This run uses the IHP SG13G2 PDK with a modified .lib file. The gates' delay, capacitance and power values were changed, so the results differ from those of the original IHP SG13G2. The other PDK files (.lef, .gds, wire RC) are unchanged.

--- config.mk ---
export PLATFORM = ihp-sg13g2
export DESIGN_NAME = stopwatch_lap_bcd
export DESIGN_NICKNAME = d
export VERILOG_FILES = /design/src/rtl/stopwatch_lap_bcd.sv
export SDC_FILE = /design/constraint.sdc
export NUM_CORES = 1
export LEC_CHECK = 0
export BUFFER_PORTS_ARGS = -buffer_cell sg13g2_buf_4
export CAP_MARGIN = 30
export CORE_UTILIZATION = 30
export CTS_BUF_LIST = sg13g2_buf_4 sg13g2_buf_8
export CTS_CLUSTER_SIZE = 6
export DETAILED_ROUTE_END_ITERATION = 8
export GPL_TIMING_DRIVEN = 1
export LIB_FILES = /design/modified/sg13g2_stdcell_typ_1p20V_25C.lib
export PLACE_DENSITY = 0.54
export SYNTH_ARGS = -nofsm -noshare
export SYNTH_HDL_FRONTEND = slang
export SYNTH_SLANG_ARGS = --single-unit
--- constraint.sdc ---
create_clock -name NEclk -period 2.8 [get_ports NEclk]
set_clock_uncertainty 0.05 [all_clocks]
set_input_delay 0.56 -clock NEclk [delete_from_list [all_inputs] [get_ports NEclk]]
set_output_delay 0.56 -clock NEclk [all_outputs]
set_load 0.02 [all_outputs]
--- src/rtl/stopwatch_lap_bcd.sv ---
// Stopwatch core with a millisecond prescaler and a cascaded BCD time counter
// (hh:mm:ss.mmm). It counts up or down, loads a preset, and raises a sticky
// done flag when a count-down reaches zero. A first-word-fall-through lap FIFO
// keeps snapshots of the time. All flops change on the falling edge of NEclk.
// Digit packing everywhere is {h1,h0,min1,min0,s1,s0,ms2,ms1,ms0}, so ms0
// occupies bits [3:0] and h1 occupies bits [35:32].
module stopwatch_lap_bcd #(
   parameter int TICK_DIV  = 50000,
   parameter int LAP_DEPTH = 8,
   parameter int HR_MAX    = 99
) (
   input  logic                           NEclk,
   input  logic                           Nreset,
   input  logic                           Enable,
   input  logic                           Clear,
   input  logic                           Mode,
   input  logic                           Load,
   input  logic [35:0]                    preset_bcd,
   input  logic                           lap_push,
   input  logic                           lap_pop,
   output logic [35:0]                    lap_data,
   output logic                           lap_valid,
   output logic                           lap_full,
   output logic [$clog2(LAP_DEPTH+1)-1:0] lap_level,
   output logic                           lap_ovf,
   output logic                           done,
   output logic                           tick_ms,
   output logic [3:0]                     bcd_h_1,
   output logic [3:0]                     bcd_h_0,
   output logic [3:0]                     bcd_min_1,
   output logic [3:0]                     bcd_min_0,
   output logic [3:0]                     bcd_s_1,
   output logic [3:0]                     bcd_s_0,
   output logic [3:0]                     bcd_ms_2,
   output logic [3:0]                     bcd_ms_1,
   output logic [3:0]                     bcd_ms_0
);

   // A single-cycle divider still needs a one-bit counter that sits at zero.
   localparam int PW = (TICK_DIV > 1) ? $clog2(TICK_DIV) : 1;
   localparam int AW = $clog2(LAP_DEPTH);
   localparam int LW = $clog2(LAP_DEPTH + 1);

   localparam logic [PW-1:0] PRESC_LAST = PW'(TICK_DIV - 1);
   localparam logic [3:0]    HR_MAX_1   = 4'(HR_MAX / 10);
   localparam logic [3:0]    HR_MAX_0   = 4'(HR_MAX % 10);
   localparam logic [7:0]    HR_MAX_V   = 8'(HR_MAX);
   localparam logic [LW-1:0] LEVEL_FULL = LW'(LAP_DEPTH);

   // Wrap value of the seven digits below the hours, index 0 = ms0 .. 6 = min1.
   localparam logic [6:0][3:0] DIG_MAX = {4'd5, 4'd9, 4'd5, 4'd9, 4'd9, 4'd9, 4'd9};

   // ------------------------------------------------------------------
   // Time state
   // ------------------------------------------------------------------
   logic [8:0][3:0] dig_q, dig_d;
   logic [8:0][3:0] step_val;
   logic [PW-1:0]   presc_q, presc_d;
   logic            done_q, done_d;

   logic            preset_ok;
   logic            load_ok;
   logic            all_zero;
   logic            next_zero;
   logic            hold_zero;
   logic [7:0]      preset_hr;

   assign tick_ms   = Enable && (presc_q == PRESC_LAST);
   assign all_zero  = (dig_q == '0);
   assign next_zero = (step_val == '0);
   // A count-down parked at zero stays there; ticks keep pulsing but do nothing.
   assign hold_zero = Mode && all_zero;
   assign load_ok   = Load && preset_ok;
   assign preset_hr = ({4'd0, preset_bcd[35:32]} * 8'd10) + {4'd0, preset_bcd[31:28]};

   // Preset is accepted only if every field is a legal value for its position.
   always_comb begin
      preset_ok = 1'b1;
      for (int i = 0; i < 9; i++) begin
         if (preset_bcd[i*4 +: 4] > 4'd9) begin
            preset_ok = 1'b0;
         end
      end
      if (preset_bcd[19:16] > 4'd5) begin
         preset_ok = 1'b0;
      end
      if (preset_bcd[27:24] > 4'd5) begin
         preset_ok = 1'b0;
      end
      if (preset_hr > HR_MAX_V) begin
         preset_ok = 1'b0;
      end
   end

   // One step of the BCD cascade: increment with carry or decrement with borrow.
   always_comb begin : g_step
      logic carry;
      logic at_end;
      step_val = dig_q;
      carry    = 1'b1;
      at_end   = 1'b0;
      for (int i = 0; i < 7; i++) begin
         at_end = Mode ? (dig_q[i] == 4'd0) : (dig_q[i] == DIG_MAX[i]);
         if (carry) begin
            if (at_end) begin
               step_val[i] = Mode ? DIG_MAX[i] : 4'd0;
            end else if (Mode) begin
               step_val[i] = dig_q[i] - 4'd1;
            end else begin
               step_val[i] = dig_q[i] + 4'd1;
            end
         end
         carry = carry & at_end;
      end
      // Hours run as a two-digit BCD pair bounded by HR_MAX rather than 99.
      if (carry) begin
         if (Mode) begin
            if ((dig_q[8] == 4'd0) && (dig_q[7] == 4'd0)) begin
               step_val[8] = HR_MAX_1;
               step_val[7] = HR_MAX_0;
            end else if (dig_q[7] == 4'd0) begin
               step_val[8] = dig_q[8] - 4'd1;
               step_val[7] = 4'd9;
            end else begin
               step_val[7] = dig_q[7] - 4'd1;
            end
         end else begin
            if ((dig_q[8] == HR_MAX_1) && (dig_q[7] == HR_MAX_0)) begin
               step_val[8] = 4'd0;
               step_val[7] = 4'd0;
            end else if (dig_q[7] == 4'd9) begin
               step_val[8] = dig_q[8] + 4'd1;
               step_val[7] = 4'd0;
            end else begin
               step_val[7] = dig_q[7] + 4'd1;
            end
         end
      end
   end

   // Next time state with priority Clear > legal Load > tick.
   always_comb begin
      dig_d   = dig_q;
      presc_d = presc_q;
      done_d  = done_q;
      if (Clear) begin
         dig_d   = '0;
         presc_d = '0;
         done_d  = 1'b0;
      end else if (load_ok) begin
         dig_d   = preset_bcd;
         presc_d = '0;
         done_d  = 1'b0;
      end else if (Enable) begin
         presc_d = (presc_q == PRESC_LAST) ? '0 : presc_q + PW'(1);
         if (tick_ms) begin
            if (hold_zero) begin
               done_d = 1'b1;
            end else begin
               dig_d = step_val;
               if (Mode && next_zero) begin
                  done_d = 1'b1;
               end
            end
         end
      end
   end

   // Time registers.
   always_ff @(negedge NEclk or negedge Nreset) begin
      if (!Nreset) begin
         dig_q   <= '0;
         presc_q <= '0;
         done_q  <= 1'b0;
      end else begin
         dig_q   <= dig_d;
         presc_q <= presc_d;
         done_q  <= done_d;
      end
   end

   assign done      = done_q;
   assign bcd_ms_0  = dig_q[0];
   assign bcd_ms_1  = dig_q[1];
   assign bcd_ms_2  = dig_q[2];
   assign bcd_s_0   = dig_q[3];
   assign bcd_s_1   = dig_q[4];
   assign bcd_min_0 = dig_q[5];
   assign bcd_min_1 = dig_q[6];
   assign bcd_h_0   = dig_q[7];
   assign bcd_h_1   = dig_q[8];

   // ------------------------------------------------------------------
   // Lap FIFO
   // ------------------------------------------------------------------
   logic [35:0]   lap_mem [LAP_DEPTH];
   logic [AW-1:0] wr_ptr_q, wr_ptr_d;
   logic [AW-1:0] rd_ptr_q, rd_ptr_d;
   logic [LW-1:0] level_q, level_d;
   logic          ovf_q, ovf_d;
   logic          fifo_full;
   logic          fifo_valid;
   logic          do_push;
   logic          do_pop;
   logic          push_drop;

   assign fifo_full  = (level_q == LEVEL_FULL);
   assign fifo_valid = (level_q != '0);
   // A pop on a full FIFO frees the slot the simultaneous push needs.
   assign do_pop     = lap_pop && fifo_valid && !Clear;
   assign do_push    = lap_push && !Clear && (!fifo_full || do_pop);
   assign push_drop  = lap_push && !Clear && fifo_full && !lap_pop;

   // Pointer, level and overflow bookkeeping; Clear discards a same-edge push.
   always_comb begin
      wr_ptr_d = wr_ptr_q;
      rd_ptr_d = rd_ptr_q;
      level_d  = level_q;
      ovf_d    = ovf_q;
      if (Clear) begin
         wr_ptr_d = '0;
         rd_ptr_d = '0;
         level_d  = '0;
         ovf_d    = 1'b0;
      end else begin
         wr_ptr_d = wr_ptr_q + AW'(do_push);
         rd_ptr_d = rd_ptr_q + AW'(do_pop);
         level_d  = level_q + LW'(do_push) - LW'(do_pop);
         ovf_d    = ovf_q | push_drop;
      end
   end

   // FIFO control registers.
   always_ff @(negedge NEclk or negedge Nreset) begin
      if (!Nreset) begin
         wr_ptr_q <= '0;
         rd_ptr_q <= '0;
         level_q  <= '0;
         ovf_q    <= 1'b0;
      end else begin
         wr_ptr_q <= wr_ptr_d;
         rd_ptr_q <= rd_ptr_d;
         level_q  <= level_d;
         ovf_q    <= ovf_d;
      end
   end

   // Snapshot storage; the pushed value is the time shown before this edge.
   always_ff @(negedge NEclk) begin
      if (do_push) begin
         lap_mem[wr_ptr_q] <= dig_q;
      end
   end

   // Oldest entry is presented combinationally so it is usable the moment
   // lap_valid rises; an empty FIFO shows zero.
   assign lap_data  = fifo_valid ? lap_mem[rd_ptr_q] : '0;
   assign lap_valid = fifo_valid;
   assign lap_full  = fifo_full;
   assign lap_level = level_q;
   assign lap_ovf   = ovf_q;

endmodule

--- ihp-sg13g2_excerpts/config.mk ---
# Excerpt of ihp-sg13g2/config.mk
# A value set with ?= is a default, which the design's own settings replace.
export DONT_USE_CELLS += \
sg13g2_lgcp_1 \
sg13g2_sighold \
sg13g2_slgcp_1 \
sg13g2_dfrbp_2
export IO_PLACER_V ?= Metal2
export IO_PLACER_H ?= Metal3
export CORE_MARGIN ?= 17.5
export PLACE_DENSITY ?= 0.65
export MIN_ROUTING_LAYER    ?= Metal2
export MAX_ROUTING_LAYER    ?= Metal5
--- ihp-sg13g2_excerpts/tech.lef ---
# Excerpt of ihp-sg13g2/lef/sg13g2_tech.lef
LAYER Metal2
  TYPE ROUTING ;
  DIRECTION VERTICAL ;
  PITCH 0.48 ;
  WIDTH 0.20 ;
END Metal2
LAYER Metal3
  TYPE ROUTING ;
  DIRECTION HORIZONTAL ;
  PITCH 0.42 ;
  WIDTH 0.20 ;
END Metal3
LAYER Metal4
  TYPE ROUTING ;
  DIRECTION VERTICAL ;
  PITCH 0.48 ;
  WIDTH 0.20 ;
END Metal4
LAYER Metal5
  TYPE ROUTING ;
  DIRECTION HORIZONTAL ;
  PITCH 0.42 ;
  WIDTH 0.20 ;
END Metal5
# Excerpt of ihp-sg13g2/lef/sg13g2_stdcell.lef
SITE CoreSite
  CLASS CORE ;
  SIZE 0.48 BY 3.78 ;
END CoreSite
--- ihp-sg13g2_excerpts/setRC.tcl ---
# Excerpt of ihp-sg13g2/setRC.tcl
# Resistance in kohm and capacitance in pF, per um of wire. Final timing uses extracted values instead.
set_layer_rc -layer Metal2 -resistance 2.53519E-03 -capacitance 1.69121E-04
set_layer_rc -layer Metal3 -resistance 1.54329E-03 -capacitance 1.82832E-04
set_layer_rc -layer Metal4 -resistance 6.31424E-04 -capacitance 1.66454E-04
set_layer_rc -layer Metal5 -resistance 6.84051E-04 -capacitance 8.57431E-05
set_wire_rc -signal -resistance 2.07259E-03 -capacitance 1.73072E-04
set_wire_rc -clock -resistance 2.48603E-03 -capacitance 1.44812E-04
--- ihp-sg13g2_excerpts/modified/cells.lib ---
/* Modified .lib (not the original IHP SG13G2 values) */
/* An excerpt, not the whole library; the values are the modified ones that the flow read. Cells:
   for some kinds of gate, the type with the most instances after synthesis (run 1). The tables are
   samples, cut to their first index points. Other cells, attributes and tables are omitted. */
/* /design/modified/sg13g2_stdcell_typ_1p20V_25C.lib (modified) */
library (sg13g2_stdcell_typ_1p20V_25C) {
  delay_model : table_lookup;
  capacitive_load_unit (1,pf);
  leakage_power_unit : "1pW";
  time_unit : "1ns";
  voltage_unit : "1V";
  input_threshold_pct_fall : 50;
  input_threshold_pct_rise : 50;
  nom_voltage : 1.2;
  output_threshold_pct_fall : 50;
  output_threshold_pct_rise : 50;
  slew_lower_threshold_pct_fall : 20;
  slew_lower_threshold_pct_rise : 20;
  slew_upper_threshold_pct_fall : 80;
  slew_upper_threshold_pct_rise : 80;
  power_lut_template (POWER_7x7ds1) {
    variable_1 : input_transition_time;
    variable_2 : total_output_net_capacitance;
  }
  lu_table_template (TIMING_DELAY_7x7ds1) {
    variable_1 : input_net_transition;
    variable_2 : total_output_net_capacitance;
  }
  power_lut_template (passive_POWER_7x1ds1) {
    variable_1 : input_transition_time;
  }
  cell (sg13g2_a21oi_1) {
    area : 9.072;
    cell_leakage_power : 164.847;
    pin (Y) {
      direction : "output";
      function : "!((A1*A2)+B1)";
      timing () {
        related_pin : "A1";
        timing_sense : negative_unate;
        timing_type : combinational;
        cell_rise (TIMING_DELAY_7x7ds1) {
          index_1 ("0.0186, 0.0966, 0.174");
          index_2 ("0.001, 0.0234, 0.039");
          values ( \
            "0.064267, 0.244823, 0.368168", \
            "0.0995275, 0.289292, 0.413218", \
            "0.118829, 0.326679, 0.452182" \
          );
        }
      }
    }
    pin (A1) {
      direction : "input";
      capacitance : 0.00280295;
      rise_capacitance : 0.00277691;
      fall_capacitance : 0.00282899;
    }
    pin (A2) {
      direction : "input";
      capacitance : 0.00283603;
      rise_capacitance : 0.00287911;
      fall_capacitance : 0.00279294;
    }
    pin (B1) {
      direction : "input";
      capacitance : 0.00267681;
      rise_capacitance : 0.00274238;
      fall_capacitance : 0.00261124;
    }
  }
  cell (sg13g2_and2_1) {
    area : 9.072;
    cell_leakage_power : 202.287;
    pin (X) {
      direction : "output";
      function : "(A*B)";
      timing () {
        related_pin : "A";
        timing_sense : positive_unate;
        timing_type : combinational;
        cell_rise (TIMING_DELAY_7x7ds1) {
          index_1 ("0.0186, 0.0966, 0.174");
          index_2 ("0.001, 0.0234, 0.039");
          values ( \
            "0.0649715, 0.13238, 0.175209", \
            "0.0965175, 0.16488, 0.207635", \
            "0.117219, 0.186391, 0.229367" \
          );
        }
      }
    }
    pin (A) {
      direction : "input";
      capacitance : 0.00277139;
      rise_capacitance : 0.00277336;
      fall_capacitance : 0.00276941;
    }
    pin (B) {
      direction : "input";
      capacitance : 0.00276437;
      rise_capacitance : 0.00282256;
      fall_capacitance : 0.00270619;
    }
  }
  cell (sg13g2_buf_1) {
    area : 7.2576;
    cell_leakage_power : 210.705;
    pin (X) {
      direction : "output";
      function : "A";
      timing () {
        related_pin : "A";
        timing_sense : positive_unate;
        timing_type : combinational;
        cell_rise (TIMING_DELAY_7x7ds1) {
          index_1 ("0.0186, 0.0966");
          index_2 ("0.001, 0.0234, 0.039");
          values ( \
            "0.0472159, 0.109549, 0.150946", \
            "0.0788256, 0.141767, 0.183231" \
          );
        }
      }
    }
    pin (A) {
      direction : "input";
      capacitance : 0.00192388;
      rise_capacitance : 0.00194882;
      fall_capacitance : 0.00189894;
    }
  }
  cell (sg13g2_dfrbpq_1) {
    area : 48.9888;
    cell_leakage_power : 612.619;
    pin (Q) {
      direction : "output";
      function : "IQ";
      timing () {
        related_pin : "CLK";
        timing_sense : non_unate;
        timing_type : rising_edge;
        cell_rise (TIMING_DELAY_7x7ds1) {
          index_1 ("0.0186, 0.0966, 0.174");
          index_2 ("0.001, 0.0234");
          values ( \
            "0.246973, 0.350058", \
            "0.306335, 0.410329", \
            "0.346892, 0.450695" \
          );
        }
      }
    }
    pin (CLK) {
      direction : "input";
      capacitance : 0.00304665;
      rise_capacitance : 0.00326629;
      fall_capacitance : 0.0027904;
      internal_power () {
        rise_power (passive_POWER_7x1ds1) {
          index_1 ("0.0186, 0.0966");
          values ( \
            "0.0109363, 0.0105539" \
          );
        }
      }
    }
    pin (D) {
      direction : "input";
      capacitance : 0.00156158;
      rise_capacitance : 0.00155048;
      fall_capacitance : 0.00157269;
    }
    pin (RESET_B) {
      direction : "input";
      capacitance : 0.00559533;
      rise_capacitance : 0.00560625;
      fall_capacitance : 0.00558622;
    }
    ff (IQ,IQN) {
      clear : "RESET_B'";
      clocked_on : "CLK";
      next_state : "D";
    }
  }
  cell (sg13g2_inv_1) {
    area : 5.4432;
    cell_leakage_power : 129.787;
    pin (Y) {
      direction : "output";
      function : "!(A)";
      timing () {
        related_pin : "A";
        timing_sense : negative_unate;
        timing_type : combinational;
        cell_rise (TIMING_DELAY_7x7ds1) {
          index_1 ("0.0186, 0.0966");
          index_2 ("0.001, 0.0234");
          values ( \
            "0.0203591, 0.0840479", \
            "0.0394351, 0.126105" \
          );
        }
      }
    }
    pin (A) {
      direction : "input";
      capacitance : 0.00255203;
      rise_capacitance : 0.00259809;
      fall_capacitance : 0.00250598;
    }
  }
  cell (sg13g2_mux2_1) {
    area : 18.144;
    cell_leakage_power : 504.995;
    pin (X) {
      direction : "output";
      function : "(!S*A0)+(S*A1)";
      timing () {
        related_pin : "A0";
        timing_sense : positive_unate;
        timing_type : combinational;
        cell_rise (TIMING_DELAY_7x7ds1) {
          index_1 ("0.0186, 0.0966");
          index_2 ("0.001, 0.0234, 0.039");
          values ( \
            "0.0894269, 0.169364, 0.21961", \
            "0.129626, 0.209939, 0.260294" \
          );
        }
      }
      internal_power () {
        related_pin : "S";
        rise_power (POWER_7x7ds1) {
          index_1 ("0.0186, 0.0966");
          index_2 ("0.001, 0.0234, 0.039");
          values ( \
            "0.015249, 0.0158884, 0.0159346", \
            "0.0150955, 0.0157025, 0.0158006" \
          );
        }
      }
    }
    pin (A0) {
      direction : "input";
      capacitance : 0.00225225;
      rise_capacitance : 0.00228664;
      fall_capacitance : 0.00221784;
    }
    pin (A1) {
      direction : "input";
      capacitance : 0.00233653;
      rise_capacitance : 0.00237079;
      fall_capacitance : 0.00230228;
    }
    pin (S) {
      direction : "input";
      capacitance : 0.00409075;
      rise_capacitance : 0.00412824;
      fall_capacitance : 0.00405326;
    }
  }
  cell (sg13g2_nand2_1) {
    area : 7.2576;
    cell_leakage_power : 111.306;
    pin (Y) {
      direction : "output";
      function : "!(A*B)";
      timing () {
        related_pin : "A";
        timing_sense : negative_unate;
        timing_type : combinational;
        cell_rise (TIMING_DELAY_7x7ds1) {
          index_1 ("0.0186, 0.0966");
          index_2 ("0.001, 0.0234");
          values ( \
            "0.0299878, 0.114656", \
            "0.0576914, 0.170957" \
          );
        }
      }
      internal_power () {
        related_pin : "B";
        rise_power (POWER_7x7ds1) {
          index_1 ("0.0186, 0.0966, 0.174");
          index_2 ("0.001, 0.0234, 0.039");
          values ( \
            "0.00255114, 0.0027441, 0.00271182", \
            "0.00235163, 0.00256606, 0.00257286", \
            "0.00250378, 0.00248541, 0.00253394" \
          );
        }
      }
    }
    pin (A) {
      direction : "input";
      capacitance : 0.00271277;
      rise_capacitance : 0.00275198;
      fall_capacitance : 0.00267357;
    }
    pin (B) {
      direction : "input";
      capacitance : 0.00279943;
      rise_capacitance : 0.00291027;
      fall_capacitance : 0.00268859;
    }
  }
  cell (sg13g2_nor2_1) {
    area : 7.2576;
    cell_leakage_power : 111.117;
    pin (Y) {
      direction : "output";
      function : "!(A+B)";
      timing () {
        related_pin : "A";
        timing_sense : negative_unate;
        timing_type : combinational;
        cell_rise (TIMING_DELAY_7x7ds1) {
          index_1 ("0.0186, 0.0966, 0.174");
          index_2 ("0.001, 0.0234, 0.039");
          values ( \
            "0.0381726, 0.157354, 0.239053", \
            "0.0597056, 0.185676, 0.26765", \
            "0.0714059, 0.210388, 0.293408" \
          );
        }
      }
    }
    pin (A) {
      direction : "input";
      capacitance : 0.00334475;
      rise_capacitance : 0.0033134;
      fall_capacitance : 0.0033761;
    }
    pin (B) {
      direction : "input";
      capacitance : 0.00321097;
      rise_capacitance : 0.00329205;
      fall_capacitance : 0.00312987;
    }
  }
  cell (sg13g2_o21ai_1) {
    area : 9.072;
    cell_leakage_power : 208.956;
    pin (Y) {
      direction : "output";
      function : "!((A1+A2)*B1)";
      timing () {
        related_pin : "A1";
        timing_sense : negative_unate;
        timing_type : combinational;
        cell_rise (TIMING_DELAY_7x7ds1) {
          index_1 ("0.0186, 0.0966");
          index_2 ("0.001, 0.0234");
          values ( \
            "0.0721888, 0.241517", \
            "0.102976, 0.276515" \
          );
        }
      }
    }
    pin (A1) {
      direction : "input";
      capacitance : 0.00300068;
      rise_capacitance : 0.00308312;
      fall_capacitance : 0.00291824;
    }
    pin (A2) {
      direction : "input";
      capacitance : 0.00297313;
      rise_capacitance : 0.00313951;
      fall_capacitance : 0.00280676;
    }
    pin (B1) {
      direction : "input";
      capacitance : 0.00285657;
      rise_capacitance : 0.00293666;
      fall_capacitance : 0.00277648;
    }
  }
  cell (sg13g2_or2_1) {
    area : 9.072;
    cell_leakage_power : 214.854;
    pin (X) {
      direction : "output";
      function : "(A+B)";
      timing () {
        related_pin : "A";
        timing_sense : positive_unate;
        timing_type : combinational;
        cell_rise (TIMING_DELAY_7x7ds1) {
          index_1 ("0.0186, 0.0966");
          index_2 ("0.001, 0.0234, 0.039");
          values ( \
            "0.0856774, 0.185958, 0.251976", \
            "0.142166, 0.243243, 0.309341" \
          );
        }
      }
    }
    pin (A) {
      direction : "input";
      capacitance : 0.0025675;
      rise_capacitance : 0.00255767;
      fall_capacitance : 0.00257732;
    }
    pin (B) {
      direction : "input";
      capacitance : 0.002389;
      rise_capacitance : 0.00244292;
      fall_capacitance : 0.00233508;
    }
  }
  cell (sg13g2_tiehi) {
    area : 7.2576;
    cell_leakage_power : 132.391;
    pin (L_HI) {
      direction : "output";
      function : "1";
    }
  }
  cell (sg13g2_xor2_1) {
    area : 14.5152;
    cell_leakage_power : 402.901;
    pin (X) {
      direction : "output";
      function : "(A^B)";
      timing () {
        related_pin : "A";
        timing_sense : non_unate;
        timing_type : combinational;
        cell_rise (TIMING_DELAY_7x7ds1) {
          index_1 ("0.0186, 0.0966, 0.174");
          index_2 ("0.001, 0.0234, 0.039");
          values ( \
            "0.0939619, 0.305067, 0.449653", \
            "0.139743, 0.358027, 0.503083", \
            "0.16776, 0.402608, 0.548878" \
          );
        }
      }
    }
    pin (A) {
      direction : "input";
      capacitance : 0.00528565;
      rise_capacitance : 0.00534856;
      fall_capacitance : 0.00522273;
    }
    pin (B) {
      direction : "input";
      capacitance : 0.00472476;
      rise_capacitance : 0.00479943;
      fall_capacitance : 0.00465009;
    }
  }
}
(results with the modified .lib)
==> Word level (Yosys, flattened, before mapping) <==
Memory sizes are Yosys's and may differ from the RTL's.
Index checks and enable logic that the tools add are counted.
{ "totals": {"regBits": 64, "ramBits": 288, "out_inout_bits": 81, "wordCells": 176, "mem_count": 1} }
{ "classes": {"n_addsub": 24, "n_mul": 1, "magnitude_cmp": 12, "n_eq_ne": 12, "muxes": 71, "bitwise_logic": 7, "n_reduce_logical": 33} }
{ "memory_table": {"columns": ["name", "words", "width", "read_ports", "rd_clocked_by_memory_dff", "write_ports", "line_no", "text"], "rows": [
  ["lap_mem", 8, 36, 1, 0, 1, "196", "logic [35:0] lap_mem [LAP_DEPTH];"]
]} }
{ "op_table": {"columns": ["cell", "count"], "rows": [
  ["$mux 36", 6],
  ["$mux 4", 26],
  ["$logic_not 36->1", 2],
  ["$mux 16", 4],
  ["$add 4x1->4 const B", 9],
  ["$gt 4x4->1 const B", 9],
  ["$logic_not 4->1", 9],
  ["$sub 4x1->4 const B", 9],
  ["$eq 4x4->1 const B", 8],
  ["$mux 8", 4],
  ["$mux 1", 28],
  ["$add 16x1->16 const B", 1],
  ["$eq 16x16->1 const B", 1],
  ["$logic_and 1x1->1", 12],
  ["$mux 3", 3],
  ["$add 8x4->8", 1],
  ["$eq 4x3->1 const B", 2],
  ["$gt 4x3->1 const B", 2],
  ["$gt 8x7->1 const B", 1],
  ["$reduce_bool 4->1", 2],
  ["$mul 4x3->7 const B", 1],
  ["$add 3x1->3", 2],
  ["$and 1x1->1", 6],
  ["$reduce_and 3->1", 2],
  ["other kinds (7)", 10]
]} }

==> Longest topological paths before layout <==
Gate-level depths: netlist (run 1).
{ "depth": {"depth_word": 17, "ltp_mapped": 14, "ltp_nobuf": 10} }

==> Cells and area after synthesis (run 1), for the excerpt's cell types <==
{ "synth_cells_by_type": {"columns": ["cell_type", "count", "total_area_um2"], "rows": [
  ["dfrbpq_1", 352, 17244.1],
  ["mux2_1", 208, 3774.0],
  ["nand2_1", 198, 1437.0],
  ["buf_1", 196, 1422.5],
  ["o21ai_1", 154, 1397.1],
  ["nor2_1", 119, 863.7],
  ["a21oi_1", 80, 725.8],
  ["inv_1", 33, 179.6],
  ["xor2_1", 27, 391.9],
  ["and2_1", 16, 145.2],
  ["or2_1", 12, 108.9],
  ["tiehi", 1, 7.3],
  ["other types (24)", 455, 6917.6],
  ["total", 1851, 34614.4]
]} }

(results with the modified .lib)
==> results of run 1 <==
sequential cells by signal, summed over array words and instances (netlist names):
name,cells
bcd_ms_2,4
bcd_h_1,4
bcd_s_0,4
bcd_ms_0,4
rd_ptr_q,3
bcd_min_1,4
wr_ptr_q,3
lap_ovf,1
done,1
bcd_ms_1,4
bcd_s_1,4
presc_q,16
lap_mem,288
bcd_min_0,4
lap_level,4
bcd_h_0,4
power breakdown:
group | switching [W] | total, W | internal (W)
clock network | 0.00215 | 0.00479 | 0.00263
registers | 0.0000222 | 0.00683 | 0.00681
logic | 0.000791 | 0.00274 | 0.00195
total | 0.00297 | 0.0144 | 0.0114
cell type report:
type / instances / share of cell area, %
Clock buffer: 81 / 3.444
Clock inverter: 354 / 3.474
Inverter: 32 / 0.3500
Multi-Input combinational cell: 1235 / 29.79
Sequential cell: 352 / 31.22
Tie cell: 288 / 3.768
Timing Repair Buffer: 1149 / 27.95
metrics by stage:
stage,instances,area (um^2),worst slack (ns)
after floorplan,2138,39290,-0.8726
after global placement,2833,43430,-1.178
after detailed placement,2833,43430,-1.272
after CTS,3489,53330,-0.8749
after global routing,3491,55470,-0.9755
final,3491,55470,-0.9090
logic make-up (layout without fill, tap and decap cells):
kind of cell | Yosys count | count (layout) | synth area share (%)
and+or+nand+nor | 635 | 635 | 15.97
xor gates and xnor gates | 45 | 45 | 1.887
buffers and inverters | 263 | 1616 | 5.866
DFF | 352 | 352 | 49.82
AOI/OAI and AO/OA | 275 | 275 | 7.609
other | 1 | 288 | 0.02097
muxes | 280 | 280 | 18.83
worst paths after layout:
kind | cells after the start | slack [ns] | startpoint | end
setup / recovery | 10 | -0.91 | Mode | done
hold / removal | 2 | 0.38 | lap_mem[6][28] | lap_mem[6][28]
setup reg to reg | 12 | 0.02 | bcd_s_0[1] | done
hold reg to reg | 2 | 0.38 | lap_mem[6][28] | lap_mem[6][28]
max in group asynchronous | 3 | 0.50 | Nreset | bcd_s_0[2]
min in group asynchronous | 1 | 1.89 | Nreset | wr_ptr_q[0]
cell usage in the layout, fill, tap and decap left out, types with 18 or more instances in the layout:
cell	netlist	final
a21oi_1	80	22
a21oi_2	0	58
a22oi_1	18	18
buf_1	196	691
buf_16	1	103
buf_2	21	138
buf_4	10	61
buf_8	2	237
dfrbpq_1	352	311
dfrbpq_2	0	41
inv_1	33	383
mux2_1	208	207
mux4_1	72	72
nand2_1	198	59
nand2_2	1	140
nand2b_1	54	51
nand3_1	36	36
nand4_1	49	49
nor2_1	119	106
nor2b_1	26	18
nor3_1	49	33
nor4_1	33	19
o21ai_1	154	154
tiehi	1	288
xnor2_1	18	18
xor2_1	27	27
critical path, delay by kind of cell:
kind            cells  cell delay, ns
buf+inv             2            0.23
simple gates        4            0.80
compound gates      4            0.80
what timing repair did:
item / CTS / global route
pin swaps: 169 / 119
setup buffers: 246 / 62
setup endpoints to repair: 392 / 431
gates resized for setup: 559 / 259
layer usage:
metal	global-route usage (%)	vias to the layer above
Metal2	19.85	8599
Metal5	0	-
Metal1	-	9855
Metal3	14.21	557
Metal4	0.3242	22
==> results.yml, run 1 <==
power_and_ir_drop:
  power_density_nw_per_um2: 258.9
  p_total_w: 0.01436
  irDropWorstVdd_v: 0.004133
  power_leakage_nw: 8939
die:
  initial_core_util_pct: 30.32
  die-area_um2: 140400
  die_w_um: 374.7
  pin_count: 125
  n_tap_cell: 0
  std_cell_rows: 89
  die_height_um: 374.7
  design.core.area_um2: 114200
cts:
  htree_levels: 4
  clock-sinks: 352
  clock_latency_ns: 0.37
  cts.clk_slew.worst_paths_ns: 0.05
  cts_max_path_buffers: 3
  clockRootBuffer: "buf_8"
  cts_tree: "built"
  cts_inserted_buffers: 76
  cts_hold_buf: 0
timing:
  fin_ws_ns: -0.9090
  setup_violations: 388
  hold_slack_ns: 0.3822
  max_slew_margin_pct: 86.36
  drv_fanout: 1
  finalMaxSlewViolations: 0
  finalHoldViolCount: 0
  setup_tns_ns: -81.59
  tightestPinTransition_ns: 0.3421
  rsz0062_at_grt: "yes"
synthesis:
  netlist_area_um2: 34620
  syn_inst: 1851
  yosysTopAreaCell: "dfrbpq_1"
  synth-seq-cells: 352
  synth_top_cells_by_count: "dfrbpq_1, mux2_1, nand2_1"
  syn_area_per_cell_um2: 18.70
  yosysMostFrequentCell: "dfrbpq_1"
  yosys-top-cells-area: "dfrbpq_1, mux2_1, mux4_1, nand2_1, buf_1"
  yosysUniqueCellTypes: 36
  synth-main-ff-cell: "dfrbpq_1"
  ys_warn_count: 1
  seq_area_frac_synth_pct: 49.82
  synth_top_area_share_pct: 49.82
outcome:
  status: "finished with violations"
  violations: "fanout limit, setup timing"
drt:
  ant_nets: 0
  dr_wl_metal4_mm: 3.934
  drc_errors: 0
  num_vias: 19033
  drt-metal2-wl_mm: 47.86
  highest_layer: "Metal5"
  drt_iter0_markers: 1154
  wl_mm: 94.33
  wl_per_cell_um: 27.02
  drtPass1Iterations: 5
  wl_metal3_mm: 42.34
  via_per_inst: 5.452
worst_setup_path:
  cp-end-kind: "flip-flop"
  crit_path_top_delay_cell: "a221oi_1"
  crit_top_cell: "a221oi_1"
  path_class: "input pin to flip-flop"
  start_kind: "input pin"
  crit_required_ns: 1.48
  worst_path_largest_cell_delay_ns: 0.26
  path_cells: "buf_16, nand3b_1, or3_1, a221oi_1, buf_2, a21oi_2, a221oi_1, and4_1, nand4_1, o21ai_1"
  crit_fanout: 4
  cp.arrival_ns: 2.38
cells_and_area:
  final_util_pct: 48.58
  diodes: 0
  fin_nets: 3530
  regArea_um2: 17320
  multi_input_area_um2: 16520
  area_growth_pct: 60.24
  fillers: 6513
  layout-drive-gt1-share_pct: 24.18
grt:
  grt_usage_pct: 8.467
  grt_first_pass_wirelength_mm: 140.0
  gr-total-overflow: 0
  grt_pass1_vias: 19789
  grt_antenna_before_repair: 0
  grt_max_degree: 17
placement:
  gp_congestion: 0.5481
  hpwl_mm: 66.76
  io_buffers: 124
flow_run:
  drv_cap: 0
worst_hold_path:
  hold_path_class: "flip-flop to flip-flop"
No activity file was read; power rests on OpenSTA's default activity.
==> run 2: changes to the inputs <==
Settings changed: PLACE_DENSITY 0.54 to unset, PLACE_DENSITY_LB_ADDON set to 0.15, SKIP_LAST_GASP set to 1.
(results with the modified .lib)
==> run 2 against run 1 <==
Against the previous run: the flow still finishes with violations (fanout limit, setup timing); clock-buffer cell count did not move; via count down 2.9%; global-route usage barely moved; critical path depth is 1 higher; sequential share of layout area decreased by 0.31 points.
==> results.yml, run 2 (same netlist as run 1, synthesis figures left out) <==
power_and_ir_drop:
  power_leakage_nw: 8844
  power.share.switching_pct: 20.37
  switching_power_w: 0.002890
  p_total_w: 0.01419
  clkPwrFrac_pct: 33.5
  p_int_w: 0.01129
  irDropWorstVdd_v: 0.007786
  power_density_nw_per_um2: 253.1
  combinationalPowerShare_pct: 18.4
  pwr-share-seq_pct: 48.1
worst_setup_path:
  cp-end-kind: "flip-flop"
  reg2regPathDepth: 26
  path_class: "input pin to flip-flop"
  cp.arrival_ns: 2.30
  crit_fanout: 4
  start_kind: "input pin"
  regToRegSetupSlack_ns: -0.23
  r2r-start: "presc_q[7]"
  timing.rr.end: "done"
  crit_required_ns: 1.50
grt:
  grt_antenna_before_repair: 0
  grt_usage_pct: 8.515
  gr-total-overflow: 0
  grt_first_pass_wirelength_mm: 139.6
  grt_max_degree: 17
  grt_pass1_vias: 19564
cts:
  cts_tree: "built"
  clock_latency_ns: 0.37
  cts_inserted_buffers: 76
  cts_max_path_buffers: 3
  clock-sinks: 352
  htree_levels: 4
  clockRootBuffer: "buf_8"
  cts_hold_buf: 0
  cts.clk_slew.worst_paths_ns: 0.02
timing:
  drv_fanout: 1
  fin_ws_ns: -0.8062
  tightestPinTransition_ns: 0.4329
  finalMaxSlewViolations: 0
  setup_tns_ns: -96.77
  finalHoldViolCount: 0
  rsz0062_at_grt: "yes"
  max_slew_margin_pct: 82.73
  setup_violations: 386
worst_hold_path:
  hold_start: "lap_mem[4][14]"
  hold_end: "lap_mem[4][14]"
  min_path_cells: 2
  hold_path_class: "flip-flop to flip-flop"
drt:
  drt_iter0_markers: 786
  wl_per_cell_um: 26.77
  wl_mm: 93.87
  num_vias: 18473
  ant_nets: 0
  drc_errors: 0
  drtPass1Iterations: 5
  via_per_inst: 5.267
die:
  die_w_um: 374.7
  design.core.area_um2: 114200
  die_height_um: 374.7
  pin_count: 125
  die-area_um2: 140400
  n_tap_cell: 0
  std_cell_rows: 89
  initial_core_util_pct: 30.32
placement:
  gp_congestion: 0.5239
  placed_area_um2: 43570
  io_buffers: 124
  hpwl_mm: 68.13
  dp_cells: 2855
cells_and_area:
  layout_common_cells: "buf_1, inv_1, dfrbpq_1"
  reg_top3: "lap_mem (288), presc_q (16)"
  fillers: 6594
  final_common_cell: "buf_1"
  fin_cells: 3507
  fin_nets: 3546
  layout-drive-gt1-share_pct: 24.78
  top_register: "lap_mem"
  design_area_um2: 56040
  area_growth_pct: 61.90
  final_util_pct: 49.09
  largest_register_ffs: 288
  diodes: 0
flow_run:
  drv_cap: 0
outcome:
  violations: "fanout limit, setup timing"
  status: "finished with violations"
run 2: cell types whose count changed in the layout (fill, tap and decap cells not counted), moves of 3 or more:
cell,delta
nor2_2,+11
nor4_1,-3
nor4_2,+3
nor2_1,-11
buf_16,+5
nand2_1,+7
buf_8,+14
buf_2,-4
buf_4,-3
buf_1,+4
nand2_2,-7
run 2: worst max-delay path by stage:
stage	endpoint	from
finish	done	Mode
global route	lap_data[7]	rd_ptr_q[0]
CTS	lap_data[11]	rd_ptr_q[0]
detailed placement	bcd_h_0[3]	Mode
global placement	bcd_h_0[3]	Mode
floorplan	done	Mode
run 2: layout make-up:
| cell class | count | area (um^2) | area share, % |
|---|---|---|---|
| Timing Repair Buffer | 1165 | 16010 | 28.57 |
| Clock inverter | 354 | 1927 | 3.438 |
| Multi-Input combinational cell | 1235 | 16590 | 29.61 |
| Tie cell | 288 | 2090 | 3.730 |
| Sequential cell | 352 | 17320 | 30.91 |
| Inverter | 32 | 190.5 | 0.3399 |
| Clock buffer | 81 | 1911 | 3.409 |
run 2: critical path, cell delays in order:
cell      delay (ns)
buf_16          0.06
nand3b_1        0.15
or3_1           0.25
a221oi_1        0.26
buf_2           0.14
buf_8           0.08
a21oi_2         0.07
a221oi_1        0.20
and4_1          0.22
nand4_1         0.17
o21ai_1         0.13
run 2: layer usage:
| metal | global-route usage [%] | vias up | wire [um] |
|---|---|---|---|
| Metal4 | 0.08924 | 8 | 2271 |
| Metal2 | 19.30 | 8216 | 47550 |
| Metal1 | - | 9903 | - |
| Metal5 | 0 | - | 37 |
| Metal3 | 15.01 | 346 | 44020 |
run 2: power by group through the flow:
stage,clock [W],sequential (W),combinational [W]
after global placement,0.000592,0.00687,0.00207
after floorplan,0.000592,0.00687,0.00176
after CTS,0.00474,0.00683,0.00242
after global routing,0.00525,0.00682,0.00273
final,0.00475,0.00683,0.00261
after detailed placement,0.000592,0.00687,0.00207
run 2: through the flow:
stage | hold WS [ns] | setup WS [ns]
floorplan | 0.3439 | -0.8726
global placement | 0.3688 | -1.229
detailed placement | 0.3728 | -1.283
CTS | 0.3873 | -0.8270
global route | 0.4079 | -0.9317
finish | 0.3825 | -0.8062
run 2: repair_timing:
item / in CTS / in global routing
pin swaps: 145 / 124
setup buffers: 186 / 110
gates resized for setup: 599 / 293
endpoints found under the setup margin: 419 / 421
==> run 3: changes to the inputs <==
Settings changed: CELL_PAD_IN_SITES_DETAIL_PLACEMENT set to 0, CELL_PAD_IN_SITES_GLOBAL_PLACEMENT set to 1.
(results with the modified .lib)
==> run 3 against run 2 <==
Against the previous run: the run still ends with fanout limit, setup timing unresolved; hold slack got worse by 0.0072 ns; cell area down 2.3%; worst setup slack got worse by 0.087 ns; global-route usage rose by 0.11 points; register-to-register slack better by 0.32 ns; sequential power is essentially flat; critical path type unchanged; largest power group unchanged.
==> results.yml, run 3 (same netlist as run 1, synthesis figures left out) <==
cells_and_area:
  area_growth_pct: 58.19
  diodes: 0
  final_common_cell: "buf_1"
  final_util_pct: 47.96
  reg_top3: "lap_mem (288), presc_q (16)"
  fin_nets: 3491
  top_register: "lap_mem"
  largest_register_ffs: 288
  layout-drive-gt1-share_pct: 23.82
  layout_common_cells: "buf_1, inv_1, dfrbpq_1"
worst_setup_path:
  timing.rr.end: "lap_mem[6][27]"
  crit_path_top_delay_cell: "a221oi_1"
  cp.buffers_inverters: 3
  path_class: "input pin to flip-flop"
  path_depth: 11
  cp.arrival_ns: 2.38
  worst_path_largest_cell_delay_ns: 0.25
  regToRegSetupSlack_ns: 0.09
  reg2regPathDepth: 27
  crit_required_ns: 1.49
  r2r-start: "lap_level[2]"
  start_kind: "input pin"
  cp_top_family: "simple AND/OR/NAND/NOR gates"
  path_cells: "buf_16, nand3b_1, buf_2, o21ai_1, buf_2, nand3_1, xnor2_1, a221oi_1, and4_1, nand4_1, o21ai_1"
  cp-end-kind: "flip-flop"
  crit_fanout: 4
die:
  die-area_um2: 140400
  die_w_um: 374.7
  initial_core_util_pct: 30.32
  std_cell_rows: 89
  pin_count: 125
  n_tap_cell: 0
  die_height_um: 374.7
  design.core.area_um2: 114200
drt:
  ant_nets: 0
  drt_iter0_markers: 632
  num_vias: 18167
  drtPass1Iterations: 5
  drc_errors: 0
  via_per_inst: 5.264
  wl_per_cell_um: 27.29
  wl_mm: 94.16
cts:
  htree_levels: 4
  clock_latency_ns: 0.37
  cts_hold_buf: 0
  clock-sinks: 352
  cts_max_path_buffers: 3
  cts.clk_slew.worst_paths_ns: 0.02
  clockRootBuffer: "buf_8"
  cts_tree: "built"
  cts_inserted_buffers: 76
worst_hold_path:
  hold_path_class: "flip-flop to flip-flop"
  hold_end: "lap_mem[2][30]"
  min_path_cells: 2
  hold_start: "lap_mem[2][30]"
timing:
  drv_fanout: 1
  setup_violations: 377
  rsz0062_at_grt: "yes"
  finalMaxSlewViolations: 0
  fin_ws_ns: -0.8931
  max_slew_margin_pct: 82.86
  finalHoldViolCount: 0
  hold_slack_ns: 0.3752
  tightestPinTransition_ns: 0.4299
grt:
  grt_pass1_vias: 19341
  grt_antenna_before_repair: 0
  gr-total-overflow: 0
  grt_usage_pct: 8.623
  grt_first_pass_wirelength_mm: 140.5
  grt_max_degree: 17
placement:
  io_buffers: 124
  hpwl_mm: 69.14
  gp_congestion: 0.5065
outcome:
  status: "finished with violations"
  violations: "fanout limit, setup timing"
power_and_ir_drop:
  power_leakage_nw: 8931
  power_density_nw_per_um2: 257.7
  irDropWorstVdd_v: 0.01325
flow_run:
  drv_cap: 0
==> run 3: cell count changes in the layout (fill, tap and decap cells not counted), moves of 3 or more <==
cell     previous run  this run
buf_8             251       235
buf_16            108        94
nor4_1             16        19
nor4_2             18        15
nor2_1             95        91
buf_1             695       682
nand2_1            66        71
buf_4              58        54
nand2_2           133       128
nor2b_2            11         8
nor2b_1            17        20
nor2_2             24        28
buf_2             134       126
==> run 3: metal layers <==
layer / vias to the layer above / track usage [%] / wire [um]
Metal5: - / 0 / 0
Metal3: 221 / 15.05 / 44420
Metal1: 9805 / - / -
Metal4: 0 / 0.04759 / 1395
Metal2: 8141 / 19.77 / 48350
==> run 3: repair_timing <==
action | in CTS | in global routing
gates resized for setup | 487 | 286
pin swaps | 121 | 143
setup endpoints to repair | 416 | 426
setup buffers | 158 | 62
==> run 3: power breakdown <==
group | internal, W | switching [W] | total [W]
registers | 0.00681 | 0.0000189 | 0.00683
logic | 0.00176 | 0.000749 | 0.00251
clock network | 0.00263 | 0.00214 | 0.00477
==> run 3: worst reg2reg max path, delay by kind of cell, from the launching register on <==
kind | cells | stage delay, ns
DFF | 1 | 0.31
and+or+nand+nor | 4 | 0.36
AOI/OAI and AO/OA | 1 | 0.07
buffers and inverters | 21 | 1.56
muxes | 1 | 0.15
==> run 3: worst max path at each step <==
stage	startpoint	to	slack [ns]
floorplan	Mode	done	-0.87
global placement	Mode	bcd_min_1[2]	-1.24
detailed placement	Mode	done	-1.25
CTS	rd_ptr_q[0]	lap_data[18]	-0.83
global route	rd_ptr_q[0]	lap_data[15]	-0.91
finish	Mode	done	-0.89
==> run 3: layout make-up <==
type / instances / area (um^2)
Clock buffer: 81 / 1911
Clock inverter: 353 / 1923
Fill cell: 6741 / 59410
Inverter: 32 / 183.3
Multi-Input combinational cell: 1235 / 16550
Sequential cell: 352 / 17320
Tie cell: 288 / 2090
Timing Repair Buffer: 1110 / 14770
==> run 3: metrics by stage <==
step	setup WS, ns	instances	total power, W	cell area (um^2)	TNS, ns
6_report	-0.8931	3451	0.01411	54760	-72.29
5_1_grt	-0.9110	3451	0.01474	54760	-88.09
4_1_cts	-0.8317	3426	0.01399	52180	-55.70
3_5_place_dp	-1.246	2850	0.009536	43550	-234.00
3_3_place_gp	-1.235	2850	0.009533	43550	-225.56
2_1_floorplan	-0.8726	2138	0.009228	39290	-84.99
